File: src/rtl/subneg_out_uart.sv
// subneg_out_uart: output stage for the subneg CPU core.
// Captures display-byte strobes into a small FIFO and serialises them on a
// UART TX pin (8N1, LSB first).
// Ports:
//   clk        - clock, rising edge
//   rst_n      - synchronous active-low reset
//   ena        - design enable; strobes ignored while low
//   out_valid  - one-cycle strobe, CPU wrote a display byte
//   out_data   - display byte qualified by out_valid
//   uart_tx    - serial output, idle high, driven from a flop
//   busy       - frame in progress or FIFO non-empty
//   fifo_full  - FIFO holds 2**FIFO_AW entries
//   overflow   - sticky, a byte was dropped because the FIFO was full
module subneg_out_uart #(
   parameter int unsigned CLKS_PER_BIT = 104,
   parameter int unsigned FIFO_AW      = 2
) (
   input  logic       clk,
   input  logic       rst_n,
   input  logic       ena,
   input  logic       out_valid,
   input  logic [7:0] out_data,
   output logic       uart_tx,
   output logic       busy,
   output logic       fifo_full,
   output logic       overflow
);

   localparam int unsigned DEPTH = 1 << FIFO_AW;
   localparam int unsigned PTR_W = FIFO_AW + 1;
   localparam int unsigned CNT_W = $clog2(CLKS_PER_BIT);

   typedef enum logic [1:0] {IDLE, START, DATA, STOP} state_e;

   state_e             state_q, state_d;
   logic [CNT_W-1:0]   baud_q, baud_d;
   logic [2:0]         bit_q, bit_d;
   logic [7:0]         shift_q, shift_d;
   logic               tx_q, tx_d;
   logic [PTR_W-1:0]   wr_ptr_q, wr_ptr_d;
   logic [PTR_W-1:0]   rd_ptr_q, rd_ptr_d;
   logic               full_q, full_d;
   logic               busy_q, busy_d;
   logic               ovf_q, ovf_d;
   logic [7:0]         mem_q [DEPTH];

   logic               empty;
   logic               baud_tc;
   logic               pop;
   logic               push;

   // State and control registers
   always_ff @(posedge clk) begin
      if (!rst_n) begin
         state_q  <= IDLE;
         baud_q   <= '0;
         bit_q    <= '0;
         shift_q  <= '0;
         tx_q     <= 1'b1;
         wr_ptr_q <= '0;
         rd_ptr_q <= '0;
         full_q   <= 1'b0;
         busy_q   <= 1'b0;
         ovf_q    <= 1'b0;
      end else begin
         state_q  <= state_d;
         baud_q   <= baud_d;
         bit_q    <= bit_d;
         shift_q  <= shift_d;
         tx_q     <= tx_d;
         wr_ptr_q <= wr_ptr_d;
         rd_ptr_q <= rd_ptr_d;
         full_q   <= full_d;
         busy_q   <= busy_d;
         ovf_q    <= ovf_d;
      end
   end

   // FIFO storage; contents need no reset since pointers define validity
   always_ff @(posedge clk) begin
      if (push) begin
         mem_q[wr_ptr_q[FIFO_AW-1:0]] <= out_data;
      end
   end

   // Next-state, FIFO control and registered-output logic
   always_comb begin
      state_d  = state_q;
      baud_d   = baud_q;
      bit_d    = bit_q;
      shift_d  = shift_q;
      tx_d     = 1'b1;
      empty    = (wr_ptr_q == rd_ptr_q);
      baud_tc  = (baud_q == CNT_W'(CLKS_PER_BIT - 1));
      pop      = (state_q == IDLE) && !empty;
      // A full FIFO still accepts a byte when the head leaves the same cycle
      push     = out_valid && ena && (!full_q || pop);
      ovf_d    = ovf_q || (out_valid && ena && full_q && !pop);
      wr_ptr_d = push ? wr_ptr_q + PTR_W'(1) : wr_ptr_q;
      rd_ptr_d = pop  ? rd_ptr_q + PTR_W'(1) : rd_ptr_q;

      case (state_q)
         IDLE: begin
            if (pop) begin
               shift_d = mem_q[rd_ptr_q[FIFO_AW-1:0]];
               baud_d  = '0;
               state_d = START;
            end
         end
         START: begin
            if (baud_tc) begin
               baud_d  = '0;
               bit_d   = '0;
               state_d = DATA;
            end else begin
               baud_d  = baud_q + CNT_W'(1);
            end
         end
         DATA: begin
            if (baud_tc) begin
               baud_d  = '0;
               shift_d = {1'b0, shift_q[7:1]};
               bit_d   = bit_q + 3'd1;
               if (bit_q == 3'd7) begin
                  state_d = STOP;
               end
            end else begin
               baud_d  = baud_q + CNT_W'(1);
            end
         end
         STOP: begin
            if (baud_tc) begin
               baud_d  = '0;
               state_d = IDLE;
            end else begin
               baud_d  = baud_q + CNT_W'(1);
            end
         end
      endcase

      // Line level follows the current state, so it lags the FSM by one cycle
      case (state_q)
         IDLE:  tx_d = 1'b1;
         START: tx_d = 1'b0;
         DATA:  tx_d = shift_q[0];
         STOP:  tx_d = 1'b1;
      endcase

      // Flags registered from next-state values, equal to a decode of the flops
      full_d = (wr_ptr_d[FIFO_AW] != rd_ptr_d[FIFO_AW]) &&
               (wr_ptr_d[FIFO_AW-1:0] == rd_ptr_d[FIFO_AW-1:0]);
      busy_d = (state_d != IDLE) || (wr_ptr_d != rd_ptr_d);
   end

   assign uart_tx   = tx_q;
   assign busy      = busy_q;
   assign fifo_full = full_q;
   assign overflow  = ovf_q;

endmodule

File: config.mk
export PLATFORM = ihp-sg13g2
export DESIGN_NAME = subneg_out_uart
export DESIGN_NICKNAME = d
export VERILOG_FILES = /design/src/rtl/subneg_out_uart.sv
export SDC_FILE = /design/constraint.sdc
export NUM_CORES = 1
export LEC_CHECK = 0
export BUFFER_PORTS_ARGS = -buffer_cell sg13g2_buf_2
export CORE_ASPECT_RATIO = 0.8
export CORE_MARGIN = 20
export CORE_UTILIZATION = 42
export DETAILED_ROUTE_END_ITERATION = 10
export MAX_ROUTING_LAYER = Metal4
export PLACE_DENSITY = 0.6
export SLEW_MARGIN = 20
export SYNTH_ARGS = -nofsm -noshare
export SYNTH_HDL_FRONTEND = slang
export SYNTH_SLANG_ARGS = --single-unit
File: constraint.sdc
create_clock -name clk -period 4.05 [get_ports clk]
set_input_delay 0.81 -clock clk [delete_from_list [all_inputs] [get_ports clk]]
set_output_delay 0.81 -clock clk [all_outputs]
set_load 0.005 [all_outputs]
File: ihp-sg13g2_excerpts/config.mk
# Excerpt of ihp-sg13g2/config.mk
# The design's config.mk overrides what is set with ?=.
export DONT_USE_CELLS += \
sg13g2_lgcp_1 \
sg13g2_sighold \
sg13g2_slgcp_1 \
sg13g2_dfrbp_2
export CORE_MARGIN ?= 17.5
export PLACE_DENSITY ?= 0.65
export MIN_ROUTING_LAYER    ?= Metal2
export MAX_ROUTING_LAYER    ?= Metal5
File: ihp-sg13g2_excerpts/tech.lef
# Excerpt of ihp-sg13g2/lef/sg13g2_tech.lef
LAYER Metal2
  TYPE ROUTING ;
  DIRECTION VERTICAL ;
  PITCH 0.48 ;
  WIDTH 0.20 ;
END Metal2
LAYER Metal3
  TYPE ROUTING ;
  DIRECTION HORIZONTAL ;
  PITCH 0.42 ;
  WIDTH 0.20 ;
END Metal3
LAYER Metal4
  TYPE ROUTING ;
  DIRECTION VERTICAL ;
  PITCH 0.48 ;
  WIDTH 0.20 ;
END Metal4
LAYER Metal5
  TYPE ROUTING ;
  DIRECTION HORIZONTAL ;
  PITCH 0.42 ;
  WIDTH 0.20 ;
END Metal5
# Excerpt of ihp-sg13g2/lef/sg13g2_stdcell.lef
SITE CoreSite
  CLASS CORE ;
  SIZE 0.48 BY 3.78 ;
END CoreSite
File: ihp-sg13g2_excerpts/setRC.tcl
# Excerpt of ihp-sg13g2/setRC.tcl
# Resistance in kohm and capacitance in pF, per um of wire. Final timing uses extracted values instead.
set_layer_rc -layer Metal2 -resistance 2.53519E-03 -capacitance 1.69121E-04
set_layer_rc -layer Metal3 -resistance 1.54329E-03 -capacitance 1.82832E-04
set_layer_rc -layer Metal4 -resistance 6.31424E-04 -capacitance 1.66454E-04
set_layer_rc -layer Metal5 -resistance 6.84051E-04 -capacitance 8.57431E-05
set_wire_rc -signal -resistance 2.07259E-03 -capacitance 1.73072E-04
set_wire_rc -clock -resistance 2.48603E-03 -capacitance 1.44812E-04
File: ihp-sg13g2_excerpts/cells.lib
/* An excerpt, not the whole library; the values are those that the flow read. It holds, for a
   selection of cell families, the type with the most total area after synthesis of the first run.
   Some cells of the worst setup path after synthesis of the first run are included. Delay tables
   are given for some arcs of that path, cut to the rows and columns near its slews and loads. Where
   several tables fit an arc's edges, the slowest sets its delay; tables that set no delay on this
   path are left out. Everything else is left out. */
/* ihp-sg13g2/lib/sg13g2_stdcell_typ_1p20V_25C.lib */
library (sg13g2_stdcell_typ_1p20V_25C) {
  delay_model : table_lookup;
  capacitive_load_unit (1,pf);
  leakage_power_unit : "1pW";
  time_unit : "1ns";
  voltage_unit : "1V";
  input_threshold_pct_fall : 50;
  input_threshold_pct_rise : 50;
  nom_temperature : 25;
  nom_voltage : 1.2;
  output_threshold_pct_fall : 50;
  output_threshold_pct_rise : 50;
  slew_lower_threshold_pct_fall : 20;
  slew_lower_threshold_pct_rise : 20;
  slew_upper_threshold_pct_fall : 80;
  slew_upper_threshold_pct_rise : 80;
  operating_conditions (sg13g2_stdcell_typ_1p20V_25C) {
    process : 1;
    temperature : 25;
    voltage : 1.2;
  }
  lu_table_template (TIMING_DELAY_7x7ds1) {
    variable_1 : input_net_transition;
    variable_2 : total_output_net_capacitance;
  }
  cell (sg13g2_a21oi_1) {
    area : 9.072;
    cell_leakage_power : 114.477;
    pin (Y) {
      direction : "output";
      function : "!((A1*A2)+B1)";
      max_capacitance : 0.3;
      timing () {
        related_pin : "B1";
        timing_sense : negative_unate;
        timing_type : combinational;
        when : "(A1 * !A2)";
        cell_rise (TIMING_DELAY_7x7ds1) {
          index_1 ("0.0186, 0.0966");
          index_2 ("0.001, 0.0234");
          values ( \
            "0.0442518, 0.177882", \
            "0.0714742, 0.213119" \
          );
        }
      }
    }
    pin (A1) {
      direction : "input";
      capacitance : 0.00301392;
    }
    pin (A2) {
      direction : "input";
      capacitance : 0.00304949;
    }
    pin (B1) {
      direction : "input";
      capacitance : 0.00287829;
    }
  }
  cell (sg13g2_buf_8) {
    area : 23.5872;
    pin (X) {
      direction : "output";
      function : "A";
      max_capacitance : 2.4;
      timing () {
        related_pin : "A";
        timing_sense : positive_unate;
        timing_type : combinational;
        cell_fall (TIMING_DELAY_7x7ds1) {
          index_1 ("0.0966, 0.174");
          index_2 ("0.001, 0.1872");
          values ( \
            "0.100198, 0.166951", \
            "0.124937, 0.193854" \
          );
        }
      }
    }
    pin (A) {
      direction : "input";
      capacitance : 0.00856578;
    }
  }
  cell (sg13g2_dfrbpq_1) {
    area : 48.9888;
    cell_leakage_power : 510.516;
    pin (Q) {
      direction : "output";
      function : "IQ";
      max_capacitance : 0.3;
    }
    pin (CLK) {
      direction : "input";
      capacitance : 0.00276968;
    }
    pin (D) {
      direction : "input";
      capacitance : 0.00141962;
    }
    pin (RESET_B) {
      direction : "input";
      capacitance : 0.00508666;
    }
    ff (IQ,IQN) {
      clear : "RESET_B'";
      clocked_on : "CLK";
      next_state : "D";
    }
  }
  cell (sg13g2_mux2_1) {
    area : 18.144;
    cell_leakage_power : 246.339;
    pin (X) {
      direction : "output";
      function : "(!S*A0)+(S*A1)";
      max_capacitance : 0.3;
    }
    pin (A0) {
      direction : "input";
      capacitance : 0.00278055;
    }
    pin (A1) {
      direction : "input";
      capacitance : 0.00288461;
    }
    pin (S) {
      direction : "input";
      capacitance : 0.00505031;
    }
  }
  cell (sg13g2_nand4_1) {
    area : 10.8864;
    pin (Y) {
      direction : "output";
      function : "!(A*B*C*D)";
      max_capacitance : 0.3;
      timing () {
        related_pin : "D";
        timing_sense : negative_unate;
        timing_type : combinational;
        cell_fall (TIMING_DELAY_7x7ds1) {
          index_1 ("0.0966, 0.174, 0.3294");
          index_2 ("0.001, 0.0234");
          values ( \
            "0.108794, 0.289985", \
            "0.1265, 0.313436", \
            "0.15249, 0.354015" \
          );
        }
      }
    }
    pin (A) {
      direction : "input";
      capacitance : 0.00287103;
    }
    pin (B) {
      direction : "input";
      capacitance : 0.00301034;
    }
    pin (C) {
      direction : "input";
      capacitance : 0.00302907;
    }
    pin (D) {
      direction : "input";
      capacitance : 0.00299934;
    }
  }
  cell (sg13g2_nor2_1) {
    area : 7.2576;
    cell_leakage_power : 82.9235;
    pin (Y) {
      direction : "output";
      function : "!(A+B)";
      max_capacitance : 0.3;
    }
    pin (A) {
      direction : "input";
      capacitance : 0.00304068;
    }
    pin (B) {
      direction : "input";
      capacitance : 0.00291906;
    }
  }
  cell (sg13g2_nor4_1) {
    area : 10.8864;
    pin (Y) {
      direction : "output";
      function : "!(A+B+C+D)";
      max_capacitance : 0.3;
      timing () {
        related_pin : "C";
        timing_sense : negative_unate;
        timing_type : combinational;
        cell_rise (TIMING_DELAY_7x7ds1) {
          index_1 ("0.0186, 0.0966");
          index_2 ("0.001, 0.0234");
          values ( \
            "0.0976314, 0.364548", \
            "0.121566, 0.390387" \
          );
        }
      }
    }
    pin (A) {
      direction : "input";
      capacitance : 0.00298675;
    }
    pin (B) {
      direction : "input";
      capacitance : 0.003003;
    }
    pin (C) {
      direction : "input";
      capacitance : 0.00297233;
    }
    pin (D) {
      direction : "input";
      capacitance : 0.00283259;
    }
  }
  cell (sg13g2_xor2_1) {
    area : 14.5152;
    pin (X) {
      direction : "output";
      function : "(A^B)";
      max_capacitance : 0.3;
      timing () {
        related_pin : "A";
        timing_sense : positive_unate;
        timing_type : combinational;
        when : "!B";
        cell_fall (TIMING_DELAY_7x7ds1) {
          index_1 ("0.0186, 0.0966");
          index_2 ("0.001, 0.0234");
          values ( \
            "0.0876569, 0.14919", \
            "0.116582, 0.179129" \
          );
        }
      }
      timing () {
        related_pin : "B";
        timing_sense : positive_unate;
        timing_type : combinational;
        when : "!A";
        cell_fall (TIMING_DELAY_7x7ds1) {
          index_1 ("0.0186, 0.0966");
          index_2 ("0.001, 0.0234, 0.039");
          values ( \
            "0.0809645, 0.141876, 0.177067", \
            "0.112178, 0.174534, 0.210026" \
          );
        }
      }
    }
    pin (A) {
      direction : "input";
      capacitance : 0.00574527;
    }
    pin (B) {
      direction : "input";
      capacitance : 0.00513561;
    }
  }
}
* Word level (Yosys, flattened, before mapping)
Memory sizes are Yosys's and may differ from the RTL's. A register that Yosys moved wholly into a read port is not among the register bits.
Index checks and enable logic that the tools add are counted.
** Storage, ports and cells
- Bits in registers :: 30
- Bits in writable memories :: 32
- Memories :: 1
- Word-level logic and storage cells :: 68
** Memories
- mem_q :: depth 4, width 8, read ports 1, clocked after memory_dff 1, write ports 1, line 45 : logic [7:0] mem_q [DEPTH];
** Operators by class
- Reduce and logical (&&, ||, !) cells :: 20
- Muxes and demuxes :: 21
- $add $sub $neg :: 4
- Equality and inequality tests :: 12
** Operators with widths (number)
- 2-to-1 mux 8 bit :: 2
- one-hot mux 8 bit (2 select lines) :: 1
- 2-to-1 mux 7 bit :: 2
- one-hot mux 7 bit (2 select lines) :: 1
- 2-to-1 mux 2 bit :: 6
- 2-to-1 mux 3 bit :: 4
- adder 3 x 1 -> 3 bit, second input constant :: 3
- one-hot mux 2 bit (4 select lines) :: 1
- adder 7 x 1 -> 7 bit, second input constant :: 1
- equality test 7 bit, second input constant :: 1
- logical AND 1 bit :: 6
- inequality test 2 bit, second input constant :: 3
- one-hot mux 3 bit (2 select lines) :: 1
- AND reduction 3 bit :: 2
- nonzero test 2 bit :: 3
- equality test 2 bit, second input constant :: 2
- equality test 3 bit :: 1
- equality test 3 bit, second input constant :: 1
- zero test 1 bit :: 3
- logical OR 1 bit :: 3
- inequality test 3 bit :: 1
- one-hot mux 1 bit (3 select lines) :: 1
- OR reduction 3 bit :: 1
- equality test 2 x 1 -> 1 bit, second input constant :: 1
- other kinds (5) :: 6

* Longest topological paths before layout
Gate-level depths: netlist of the first run.
- Word-level depth :: 8
- Mapped depth :: 8

* Least setup slack after synthesis of the first run
OpenSTA, ideal clock, no wires.
- Kind :: input to register
- From :: input ena
- To :: register full_q (netlist: fifo_full)
- Stages on the path :: 7
- Arrival :: 1.626 ns
- Required time :: 3.911 ns
- Path slack :: 2.285 ns
- Setup time :: 0.139 ns
- Cells stage by stage :: nand2_1 > a21oi_1 > nand4_1 > buf_8 > xor2_1 > xor2_1 > nor4_1
** On the way
- Cells in the longest elaborated chain, start to end :: 5
** Ends and longest elaborated chain
- from (decl) :: line 20 : input logic ena,
- logical AND 1 bit * (2 in a row) :: line 97 : push = out_valid && ena && (!full_q || pop);
- 2-to-1 mux 3 bit * :: line 99 : wr_ptr_d = push ? wr_ptr_q + PTR_W'(1) : wr_ptr_q;
- equality test 2 bit or inequality test 1 bit (tied branches) :: line 151, 150
- logical AND 1 bit * :: line 150 : full_d = (wr_ptr_d[FIFO_AW] != rd_ptr_d[FIFO_AW]) &&
- to (signal assigned) :: line 73 : full_q <= full_d;
- to (decl) :: line 42 : logic full_q, full_d;
Mark *: on every way between the ends. The rest lies on a longest branch, timed or not.
A chain may end at the register's enable or synchronous reset.

* Final worst setup path of the first run
- From :: register rd_ptr_q[0]
- To :: register shift_q[0]
** On the way
- Cells in the longest elaborated chain, start to end :: 5
** Ends and longest elaborated chain
- from (decl) :: line 41 : logic [PTR_W-1:0] rd_ptr_q, rd_ptr_d;
- from (signal assigned) :: line 72 : rd_ptr_q <= rd_ptr_d;
- equality test 3 bit :: line 93 : empty = (wr_ptr_q == rd_ptr_q);
- zero test 1 bit :: line 95 : pop = (state_q == IDLE) && !empty;
- logical AND 1 bit :: line 95
- inequality test 2 bit (no source line)
- AND reduction 3 bit (no source line)
- to (signal assigned) :: line 69 : shift_q <= shift_d;
- to (decl) :: line 38 : logic [7:0] shift_q, shift_d;
No other way between the ends.

* Use of the excerpt's cells after synthesis of the first run
** Instances and area
- dfrbpq_1 :: number 62, total area 3037.3 µm²
- mux2_1 :: number 41, total area 743.9 µm²
- a21oi_1 :: number 20, total area 181.4 µm²
- nor2_1 :: number 24, total area 174.2 µm²
- buf_8 :: number 6, total area 141.5 µm²
- nand4_1 :: number 5, total area 54.4 µm²
- nor4_1 :: number 4, total area 43.5 µm²
- xor2_1 :: number 3, total area 43.5 µm²
- other types (26) :: number 118, total area 1397.0 µm²
- all cells :: number 283, total area 5816.9 µm²

* Worst setup path after synthesis of the first run, arc by arc
OpenSTA, ideal clock, no wires.
** Start of the path
- Kind :: input to register
- Input arrival :: 0.8100 ns
** Arc by arc
- nand2_1 :: arc B->Y, edges rise->fall, slew at the input 0.0000 ns, output load 0.0085 pF, cell delay 0.0594 ns, arrival at the output 0.8694 ns
- a21oi_1 :: arc B1->Y, edges fall->rise, slew at the input 0.0572 ns, output load 0.0093 pF, cell delay 0.1089 ns, arrival at the output 0.9783 ns
- nand4_1 :: arc D->Y, edges rise->fall, slew at the input 0.1080 ns, output load 0.0084 pF, cell delay 0.1717 ns, arrival at the output 1.1500 ns
- buf_8 :: arc A->X, edges fall->fall, slew at the input 0.1370 ns, output load 0.0451 pF, cell delay 0.1292 ns, arrival at the output 1.2792 ns
- xor2_1 :: arc B->X, edges fall->fall, slew at the input 0.0364 ns, output load 0.0085 pF, cell delay 0.1086 ns, arrival at the output 1.3879 ns
- xor2_1 :: arc A->X, edges fall->fall, slew at the input 0.0731 ns, output load 0.0060 pF, cell delay 0.1218 ns, arrival at the output 1.5096 ns
- nor4_1 :: arc C->Y, edges fall->rise, slew at the input 0.0633 ns, output load 0.0014 pF, cell delay 0.1162 ns, arrival at the output 1.6259 ns
** End of the path
- Arrival :: 1.6259 ns
- Required time :: 3.9112 ns
- Path slack :: 2.2853 ns

==> impl_metrics.py, run 1 <==
metrics = {
    "synthesis": {
        "synthFlopType": "dfrbpq_1",
        "synthMostInstantiatedCell": "dfrbpq_1",
        "synthTopCellsByArea": "dfrbpq_1, mux2_1, mux4_1, a21oi_1, nor2_1",
        "synthCells": 283,
        "avgSynthCellArea_um2": 20.55,
        "synth_seq_area_share": 0.5222,
        "ys_seq_elements": 62,
        "ys_types": 34,
        "synth_top_area_frac": 0.5222,
        "yosys_warnings": 1,
        "synth_top_area_cell": "dfrbpq_1",
        "synth_commonest_cells": "dfrbpq_1, mux2_1, nor2_1",
        "syn_area_um2": 5817,
    },
    "power": {
        "power_frac_seq": 0.547,
        "pwr-share-clk": 0.247,
        "switching_share": 0.2130,
        "p_leak_nw": 452.2,
        "ir_worst_vdd_mv": 2.911,
        "net-switching-power_w": 0.0004048,
        "power_density_nw_per_um2": 282.8,
        "pwr-share-comb": 0.205,
        "finalPower_w": 0.001901,
        "p_int_w": 0.001495,
    },
    "sta": {
        "finalSetupTns_ns": 0,
        "finalCritPeriodShare": 0.4584,
        "holdWs_ns": 0.2944,
        "relSlewSlack": 0.7340,
        "worst_pin_slew_ns": 0.6671,
        "clock.fmax_mhz": 538.6,
        "setup_viol": 0,
        "fin_worst_skew_ns": 0.004782,
        "hold_violations": 0,
        "maxSlewViolCount": 0,
        "rsz0062_at_grt": "false",
        "period_needed_ns": 1.857,
        "drv_fanout": 1,
    },
    "worst_hold_path": {
        "min_to": "overflow",
        "min_from": "overflow",
        "whs_path_depth": 2,
        "hp-class": "register to register",
    },
    "floorplanning": {
        "die_h_um": 145.3,
        "initial_core_util": 0.4349,
        "die_w_um": 171.6,
        "core_area_um2": 13370,
        "die_area_um2": 24920,
        "tap_cells": 0,
        "io_pins": 16,
        "core.rowCount": 27,
    },
    "worst_setup_path": {
        "crit_fanout": 8,
        "worstPathCellList": "xnor2_1, nand3_1, and2_2, a21oi_2, buf_1, buf_1, nor2b_1, nor3_1",
        "cp-end-kind": "register",
        "ff2ff_path_depth": 8,
        "start_kind": "register",
        "crit_family": "simple AND/OR/NAND/NOR gates",
        "worst_path_max_delay_cell": "dfrbpq_1",
        "cp.required_ns": 4.26,
        "critPathKind": "register to register",
        "critPathArrivalTime_ns": 2.06,
        "crit_top_cell": "buf_1",
        "r2r_start": "rd_ptr_q[0]",
        "crit_buf_inv": 2,
        "regToRegSetupSlack_ns": 2.19,
        "r2r_end": "shift_q[0]",
        "slowest_delay_ns": 0.37,
    },
    "detailed_routing": {
        "drtIter0Drc": 96,
        "ant_nets": 0,
        "detail_route.wl_per_cell_um": 23.15,
        "finalWirelength_um": 8821,
        "vias": 2195,
        "route.detailed.drc": 0,
        "drtPass1Iterations": 4,
        "vias_per_cell": 5.761,
    },
    "global_route": {
        "grt_usage": 0.07130,
        "antenna_found_initial": 0,
        "grt_max_degree": 17,
        "grt_pass1_vias": 2375,
        "grt_overflow": 0,
        "grt_pass1_wl_um": 14420,
    },
    "clock_network": {
        "clk_pin_slew_ns": 0.03,
        "cts_buffers": 17,
        "cts_tree": "built",
        "cts_sinks": 62,
        "ctsHoldBuffers": 0,
        "clockBufferDepth": 2,
        "post-cts-setup-buffers": 0,
        "clk_latency_ns": 0.33,
        "cts_root_buffer": "buf_4",
        "cts.htree.levels": 4,
        "cts_resized": 0,
    },
    "outcome": {
        "status": "complete, but fails checks",
        "violations": "max-fanout violations",
    },
    "layout": {
        "finalInstanceArea_um2": 6721,
        "final_nets": 393,
        "antenna_cells": 0,
        "fill_cells": 742,
        "layout-drive-gt1-share": 0.1155,
        "syn2layout_area_growth_pct": 15.53,
    },
    "placement": {
        "io_buffer_count": 15,
        "dpl.hpwl_um": 6475,
        "routabilityCongestion": 0.5754,
        "place_area_um2": 6318,
    },
    "flow_run": {
        "cap_violations": 0,
    },
}
cell families after synthesis:
| kind of cell | Yosys count | share of synthesized area |
|---|---|---|
| buffers and inverters | 24 | 0.04429 |
| flip-flops | 62 | 0.5222 |
| AO/OA/AOI/OAI | 41 | 0.07017 |
| other | 1 | 0.001248 |
| XOR/XNOR | 9 | 0.02246 |
| AND/OR/NAND/NOR | 97 | 0.1594 |
| multiplexers | 49 | 0.1803 |
worst min-delay path: stages (launching register included):
cell and delay, ns:
dfrbpq_1 0.18, a21oi_1 0.05, nor2_1 0.03
cells in the final DEF, fill, tap and decap left out:
master and n:
nor2_2 2, and4_1 1, a21oi_2 1, buf_1 18, or3_2 1, nand4_1 5
mux4_1 8, nor3_1 6, xor2_1 3, buf_8 16, nor4_1 4, and2_2 1
o21ai_1 12, nor2_1 24, or2_1 1, a21o_1 3, and2_1 6, a21oi_1 20
buf_2 15, buf_4 1, a22oi_1 2, nor2b_2 2, mux2_1 41, nand3b_1 6
dfrbpq_1 62, nor3_2 5, nand2_1 8, and3_1 2, nand3_1 10, inv_1 11
xnor2_1 6, tiehi 62, nor2b_1 11, a221oi_1 3, nand2b_1 2
registers in the layout, indices dropped and copies added, names as in the netlist:
signal	count
mem_q	32
shift_q	8
baud_q	7
bit_q	3
rd_ptr_q	3
wr_ptr_q	3
state_q	2
busy	1
fifo_full	1
overflow	1
uart_tx	1
worst max-delay path by stage:
stage / end / cells past startpoint / startpoint
after detailed placement: mem_q[2][3] / 5 / ena
after global placement: mem_q[2][5] / 5 / ena
after CTS: shift_q[1] / 8 / rd_ptr_q[0]
after floorplan: fifo_full / 7 / ena
after global routing: shift_q[1] / 8 / rd_ptr_q[0]
final: shift_q[0] / 8 / rd_ptr_q[0]
metrics by stage:
step,setup WS (ns),utilization,cells
after floorplan,2.285,-,344
after detailed placement,1.968,0.4724,362
after global routing,2.022,0.5025,381
after CTS,2.189,0.5025,381
final,2.193,0.5025,381
after global placement,1.991,0.4724,362
final cells by class:
cell class | instances | area, µm² | share of cell area
inverter | 9 | 48.99 | 0.007289
sequential | 62 | 3037 | 0.4519
multi-input combinational | 196 | 2515 | 0.3742
timing repair buffer | 33 | 266.7 | 0.03969
clock buffer | 17 | 391.9 | 0.05832
tie | 62 | 450.0 | 0.06695
clock inverter | 2 | 10.89 | 0.001620
power groups by stage:
stage	clock [W]	combinational [W]	sequential, W
floorplan	0	0.000342	0.00102
global placement	0	0.000384	0.00105
detailed placement	0	0.000390	0.00105
CTS	0.000481	0.000392	0.00104
global route	0.000505	0.000432	0.00105
finish	0.000470	0.000390	0.00104
metal layers:
metal | global-route usage | share of wire | vias to the layer above | wire [µm]
Metal1 | - | - | 1199 | -
Metal4 | 0 | 0.0086 | 0 | 76
Metal2 | 0.1151 | 0.52 | 976 | 4555
Metal5 | - | 0 | - | 0
Metal3 | 0.09302 | 0.47 | 20 | 4189
Note: power is estimated with default switching activity, not from simulation.
==> run 2: changes to the inputs <==
- PLACE_DENSITY: 0.6 -> 0.62
- clock period: 4.05 -> 1.65 ns (I/O delays scaled with it)
==> impl_metrics.py, run 2 (synthesized netlist as in run 1, its figures left out) <==
metrics = {
    "outcome": {
        "status": "complete, but fails checks",
        "violations": "max-fanout violations",
    },
    "global_route": {
        "grt_overflow": 0,
        "grt_pass1_wl_um": 15110,
        "antenna_found_initial": 0,
        "grt_pass1_vias": 2441,
        "grt_max_degree": 17,
        "grt_usage": 0.07399,
    },
    "layout": {
        "finalNonFillerCells": 394,
        "finalInstanceArea_um2": 6828,
        "layout-drive-gt1-share": 0.1218,
        "largest_reg_flops": 32,
        "antenna_cells": 0,
        "final_cell_mix": "dfrbpq_1, tiehi, mux2_1, buf_1, nor2_1",
        "syn2layout_area_growth_pct": 17.37,
        "final_nets": 406,
    },
    "power": {
        "switching_share": 0.2137,
        "pwr-share-clk": 0.245,
        "p_leak_nw": 442.2,
        "p_int_w": 0.003686,
        "ir_worst_vdd_mv": 7.991,
        "power_frac_seq": 0.540,
        "net-switching-power_w": 0.001002,
        "pwr-share-comb": 0.215,
        "power_density_nw_per_um2": 686.7,
    },
    "detailed_routing": {
        "finalWirelength_um": 9251,
        "drtPass1Iterations": 4,
        "ant_nets": 0,
        "vias": 2278,
        "detail_route.wl_per_cell_um": 23.48,
        "vias_per_cell": 5.782,
        "drtIter0Drc": 116,
        "route.detailed.drc": 0,
    },
    "clock_network": {
        "cts_resized": 0,
        "cts_tree": "built",
        "cts_sinks": 62,
        "cts_buffers": 17,
        "clockBufferDepth": 2,
        "ctsHoldBuffers": 0,
        "post-cts-setup-buffers": 0,
        "cts_root_buffer": "buf_4",
        "cts.htree.levels": 4,
        "clk_pin_slew_ns": 0.03,
        "clk_latency_ns": 0.33,
    },
    "sta": {
        "setup_viol": 0,
        "relSlewSlack": 0.8798,
        "maxSlewViolCount": 0,
        "finalCritPeriodShare": 0.8813,
        "clock.fmax_mhz": 687.7,
        "drv_fanout": 1,
        "holdWs_ns": 0.1834,
        "setup_ws_ns": 0.1958,
        "rsz0062_at_grt": "false",
        "fin_worst_skew_ns": 0.006299,
        "finalSetupTns_ns": 0,
        "worst_pin_slew_ns": 0.3013,
        "period_needed_ns": 1.454,
        "hold_violations": 0,
    },
    "worst_hold_path": {
        "min_from": "rst_n",
        "hp-class": "input pin to register",
        "whs_path_depth": 2,
        "min_to": "uart_tx",
    },
    "worst_setup_path": {
        "crit_family": "buffers and inverters",
        "cp.required_ns": 1.86,
        "critPathKind": "register to register",
        "cp-end-kind": "register",
        "slowest_delay_ns": 0.33,
        "ff2ff_path_depth": 6,
        "r2r_start": "rd_ptr_q[0]",
        "crit_buf_inv": 2,
        "worst_path_max_delay_cell": "mux4_1",
        "start_kind": "register",
        "r2r_end": "shift_q[0]",
        "crit_fanout": 8,
        "critPathArrivalTime_ns": 1.66,
        "worstPathCellList": "buf_2, buf_1, mux4_1, mux2_1, nor2_1, nor3_1",
        "regToRegSetupSlack_ns": 0.20,
    },
    "floorplanning": {
        "initial_core_util": 0.4349,
        "io_pins": 16,
        "die_h_um": 145.3,
        "tap_cells": 0,
        "core_area_um2": 13370,
        "die_area_um2": 24920,
        "core.rowCount": 27,
        "die_w_um": 171.6,
    },
    "placement": {
        "dpl.hpwl_um": 6779,
        "dp.cells": 374,
        "place_area_um2": 6410,
        "io_buffer_count": 15,
        "post-place-ws_ns": 0.009262,
        "routabilityCongestion": 0.5595,
    },
    "flow_run": {
        "cap_violations": 0,
    },
}
==> run 2: cell type report <==
class,count,area (µm²)
clock buffers,17,391.9
clock inverters,2,10.89
fillers,754,6546
inverters,9,48.99
multi-input cells,196,2515
flip-flops and latches,62,3037
tie cells,62,450.0
repair buffers,46,373.8
==> run 2: power groups by stage <==
stage / combinational (W) / clock, W / sequential [W]
floorplan: 0.000839 / 0 / 0.00251
global placement: 0.000990 / 0 / 0.00255
detailed placement: 0.00100 / 0 / 0.00255
CTS: 0.00101 / 0.00117 / 0.00253
global route: 0.00110 / 0.00122 / 0.00255
finish: 0.00101 / 0.00115 / 0.00253
==> run 2: metrics by stage <==
| step | utilization | total power (W) |
|---|---|---|
| 4_1_cts | 0.5094 | 0.004711 |
| 3_5_place_dp | 0.4793 | 0.003553 |
| 3_3_place_gp | 0.4793 | 0.003537 |
| 2_1_floorplan | - | 0.003350 |
| 5_1_grt | 0.5105 | 0.004876 |
| 6_report | 0.5105 | 0.004688 |
==> run 2: worst max-delay path by stage <==
stage / cells past startpoint / end / slack [ns] / start
finish: 6 / shift_q[0] / 0.20 / rd_ptr_q[0]
global route: 6 / shift_q[0] / 0.09 / rd_ptr_q[0]
CTS: 4 / mem_q[2][2] / 0.11 / rd_ptr_q[0]
detailed placement: 5 / mem_q[2][2] / 0.009 / ena
global placement: 5 / mem_q[2][0] / 0.07 / ena
floorplan: 7 / fifo_full / 0.29 / wr_ptr_q[1]
==> run 2: metal layers <==
layer,track usage,routed length (µm),vias to the layer above
Metal1,-,-,1230
Metal3,0.08749,4182,29
Metal4,0,101,0
Metal5,-,0,-
Metal2,0.1309,4967,1019
==> run 3: changes to the inputs <==
- GPL_TIMING_DRIVEN: unset -> 0
==> impl_metrics.py, run 3 (synthesized netlist as in run 1, its figures left out) <==
metrics = {
    "outcome": {
        "status": "complete, but fails checks",
        "violations": "max-fanout violations",
    },
    "detailed_routing": {
        "detail_route.wl_per_cell_um": 23.98,
        "finalWirelength_um": 10000,
        "wl_metal2_um": 5448,
        "ant_nets": 0,
        "wl_metal4_um": 127,
        "vias": 2395,
        "drtIter0Drc": 130,
        "route.detailed.drc": 0,
        "wl_metal3_um": 4425,
        "top_layer": "Metal4",
        "drtPass1Iterations": 4,
        "vias_per_cell": 5.743,
    },
    "placement": {
        "place_area_um2": 6497,
        "dpl.hpwl_um": 7106,
        "routabilityCongestion": 0.5578,
        "post-place-ws_ns": -0.3138,
        "io_buffer_count": 15,
    },
    "sta": {
        "finalCritPeriodShare": 0.9705,
        "fin_worst_skew_ns": 0.004435,
        "maxSlewViolCount": 0,
        "drv_fanout": 1,
        "period_needed_ns": 1.601,
        "clock.fmax_mhz": 624.5,
        "relSlewSlack": 0.8674,
        "setup_viol": 0,
        "worst_pin_slew_ns": 0.3325,
        "setup_ws_ns": 0.04862,
        "hold_violations": 0,
    },
    "power": {
        "switching_share": 0.2168,
        "power_density_nw_per_um2": 674.4,
        "net-switching-power_w": 0.001045,
        "pwr-share-comb": 0.237,
        "pwr-share-clk": 0.240,
        "p_leak_nw": 429.4,
        "ir_worst_vdd_mv": 6.698,
        "power_frac_seq": 0.523,
        "p_int_w": 0.003776,
    },
    "worst_setup_path": {
        "critPathKind": "register to register",
        "ff2ff_path_depth": 10,
        "cp.required_ns": 1.85,
        "slowest_delay_ns": 0.20,
        "worst_path_max_delay_cell": "xor2_1",
        "crit_fanout": 8,
        "critPathArrivalTime_ns": 1.80,
        "r2r_end": "busy",
        "worstPathCellList": "buf_8, buf_2, or2_1, a21oi_2, nand4_1, buf_8, buf_4, xor2_1, xor2_1, a21oi_2",
        "r2r_start": "state_q[1]",
        "regToRegSetupSlack_ns": 0.05,
        "cp-end-kind": "register",
        "start_kind": "register",
    },
    "clock_network": {
        "cts_sinks": 62,
        "clk_pin_slew_ns": 0.03,
        "cts.htree.levels": 4,
        "cts_tree": "built",
        "cts_root_buffer": "buf_4",
        "clk_latency_ns": 0.33,
        "clockBufferDepth": 2,
        "cts_buffers": 17,
    },
    "layout": {
        "antenna_cells": 0,
        "layout_commonest_cell": "tiehi",
        "final_nets": 429,
        "largest_reg_flops": 32,
        "layout-drive-gt1-share": 0.1559,
        "final_cell_mix": "tiehi, dfrbpq_1, mux2_1, buf_1, nor2_1",
        "fill_cells": 738,
        "syn2layout_area_growth_pct": 22.89,
        "finalInstanceArea_um2": 7149,
    },
    "global_route": {
        "grt_pass1_wl_um": 15650,
        "grt_usage": 0.07866,
        "grt_overflow": 0,
        "grt_pass1_vias": 2441,
        "grt_max_degree": 17,
        "antenna_found_initial": 0,
    },
    "floorplanning": {
        "die_h_um": 145.3,
        "die_area_um2": 24920,
        "core.rowCount": 27,
        "initial_core_util": 0.4349,
        "die_w_um": 171.6,
        "core_area_um2": 13370,
        "io_pins": 16,
        "tap_cells": 0,
    },
    "worst_hold_path": {
        "min_to": "uart_tx",
        "hp-class": "input pin to register",
        "min_from": "rst_n",
        "whs_path_depth": 2,
    },
    "flow_run": {
        "cap_violations": 0,
    },
}
==> run 3: cell types whose count changed in the layout (fill, tap and decap cells not counted), moves of 2 or more <==
cell,change
buf_1,+10
a21oi_2,+2
a21oi_1,-2
buf_8,+7
buf_2,+5
==> run 3: through the flow <==
step                hold slack, ns  total power (W)    util  setup TNS, ns  cells
floorplan                   0.2693         0.003350       -              0    344
global route                0.1732         0.005034  0.5345       -0.03777    417
finish                      0.1780         0.004821  0.5345              0    417
CTS                         0.1759         0.004802  0.5248       -0.01277    403
global placement            0.2782         0.003551  0.4782              0    359
detailed placement          0.2784         0.003599  0.4858         -2.343    373
==> run 3: power by group through the flow <==
stage          combinational (W)  sequential [W]  clock [W]
3_5_place_dp             0.00105         0.00254          0
6_report                 0.00114         0.00252    0.00116
2_1_floorplan           0.000839         0.00251          0
4_1_cts                  0.00110         0.00252    0.00118
3_3_place_gp             0.00102         0.00253          0
5_1_grt                  0.00124         0.00255    0.00125
==> run 3: area by class of cell <==
cell class / count / area (µm²) / area share
inverter: 9 / 48.99 / 0.006853
multi-input combinational: 196 / 2537 / 0.3548
clock buffer: 17 / 391.9 / 0.05482
clock inverter: 2 / 10.89 / 0.001523
buffer: 15 / 210.5 / 0.02944
timing repair buffer: 54 / 460.9 / 0.06447
tie: 62 / 450.0 / 0.06294
sequential: 62 / 3039 / 0.4251
==> run 3: routing by layer <==
metal | GRT usage | vias up
Metal3 | 0.09019 | 39
Metal2 | 0.1427 | 1082
Metal1 | - | 1274
Metal5 | - | -
Metal4 | 0 | 0
==> run 3: worst max path at each step <==
stage / start / end
after floorplan: wr_ptr_q[1] / fifo_full
final: state_q[1] / busy
after global placement: wr_ptr_q[1] / shift_q[6]
after CTS: wr_ptr_q[0] / fifo_full
after global routing: wr_ptr_q[0] / busy
after detailed placement: wr_ptr_q[0] / fifo_full
==> run 3: timing repair <==
item                                    CTS  global route
resized for setup                         7             7
pin swaps                                 6             6
hold buffers                              0             0
setup buffers                            11            14
hold endpoints to repair                  0             0
cloned                                    0             0
endpoints found under the setup margin   31            23
==> run 3: critical path: cells and delay by family (launching register included) <==
kind | cells | cell delay, ns
buf+inv | 4 | 0.43
compound gates | 2 | 0.22
xor+xnor | 2 | 0.33
simple gates | 2 | 0.32
flops | 1 | 0.18
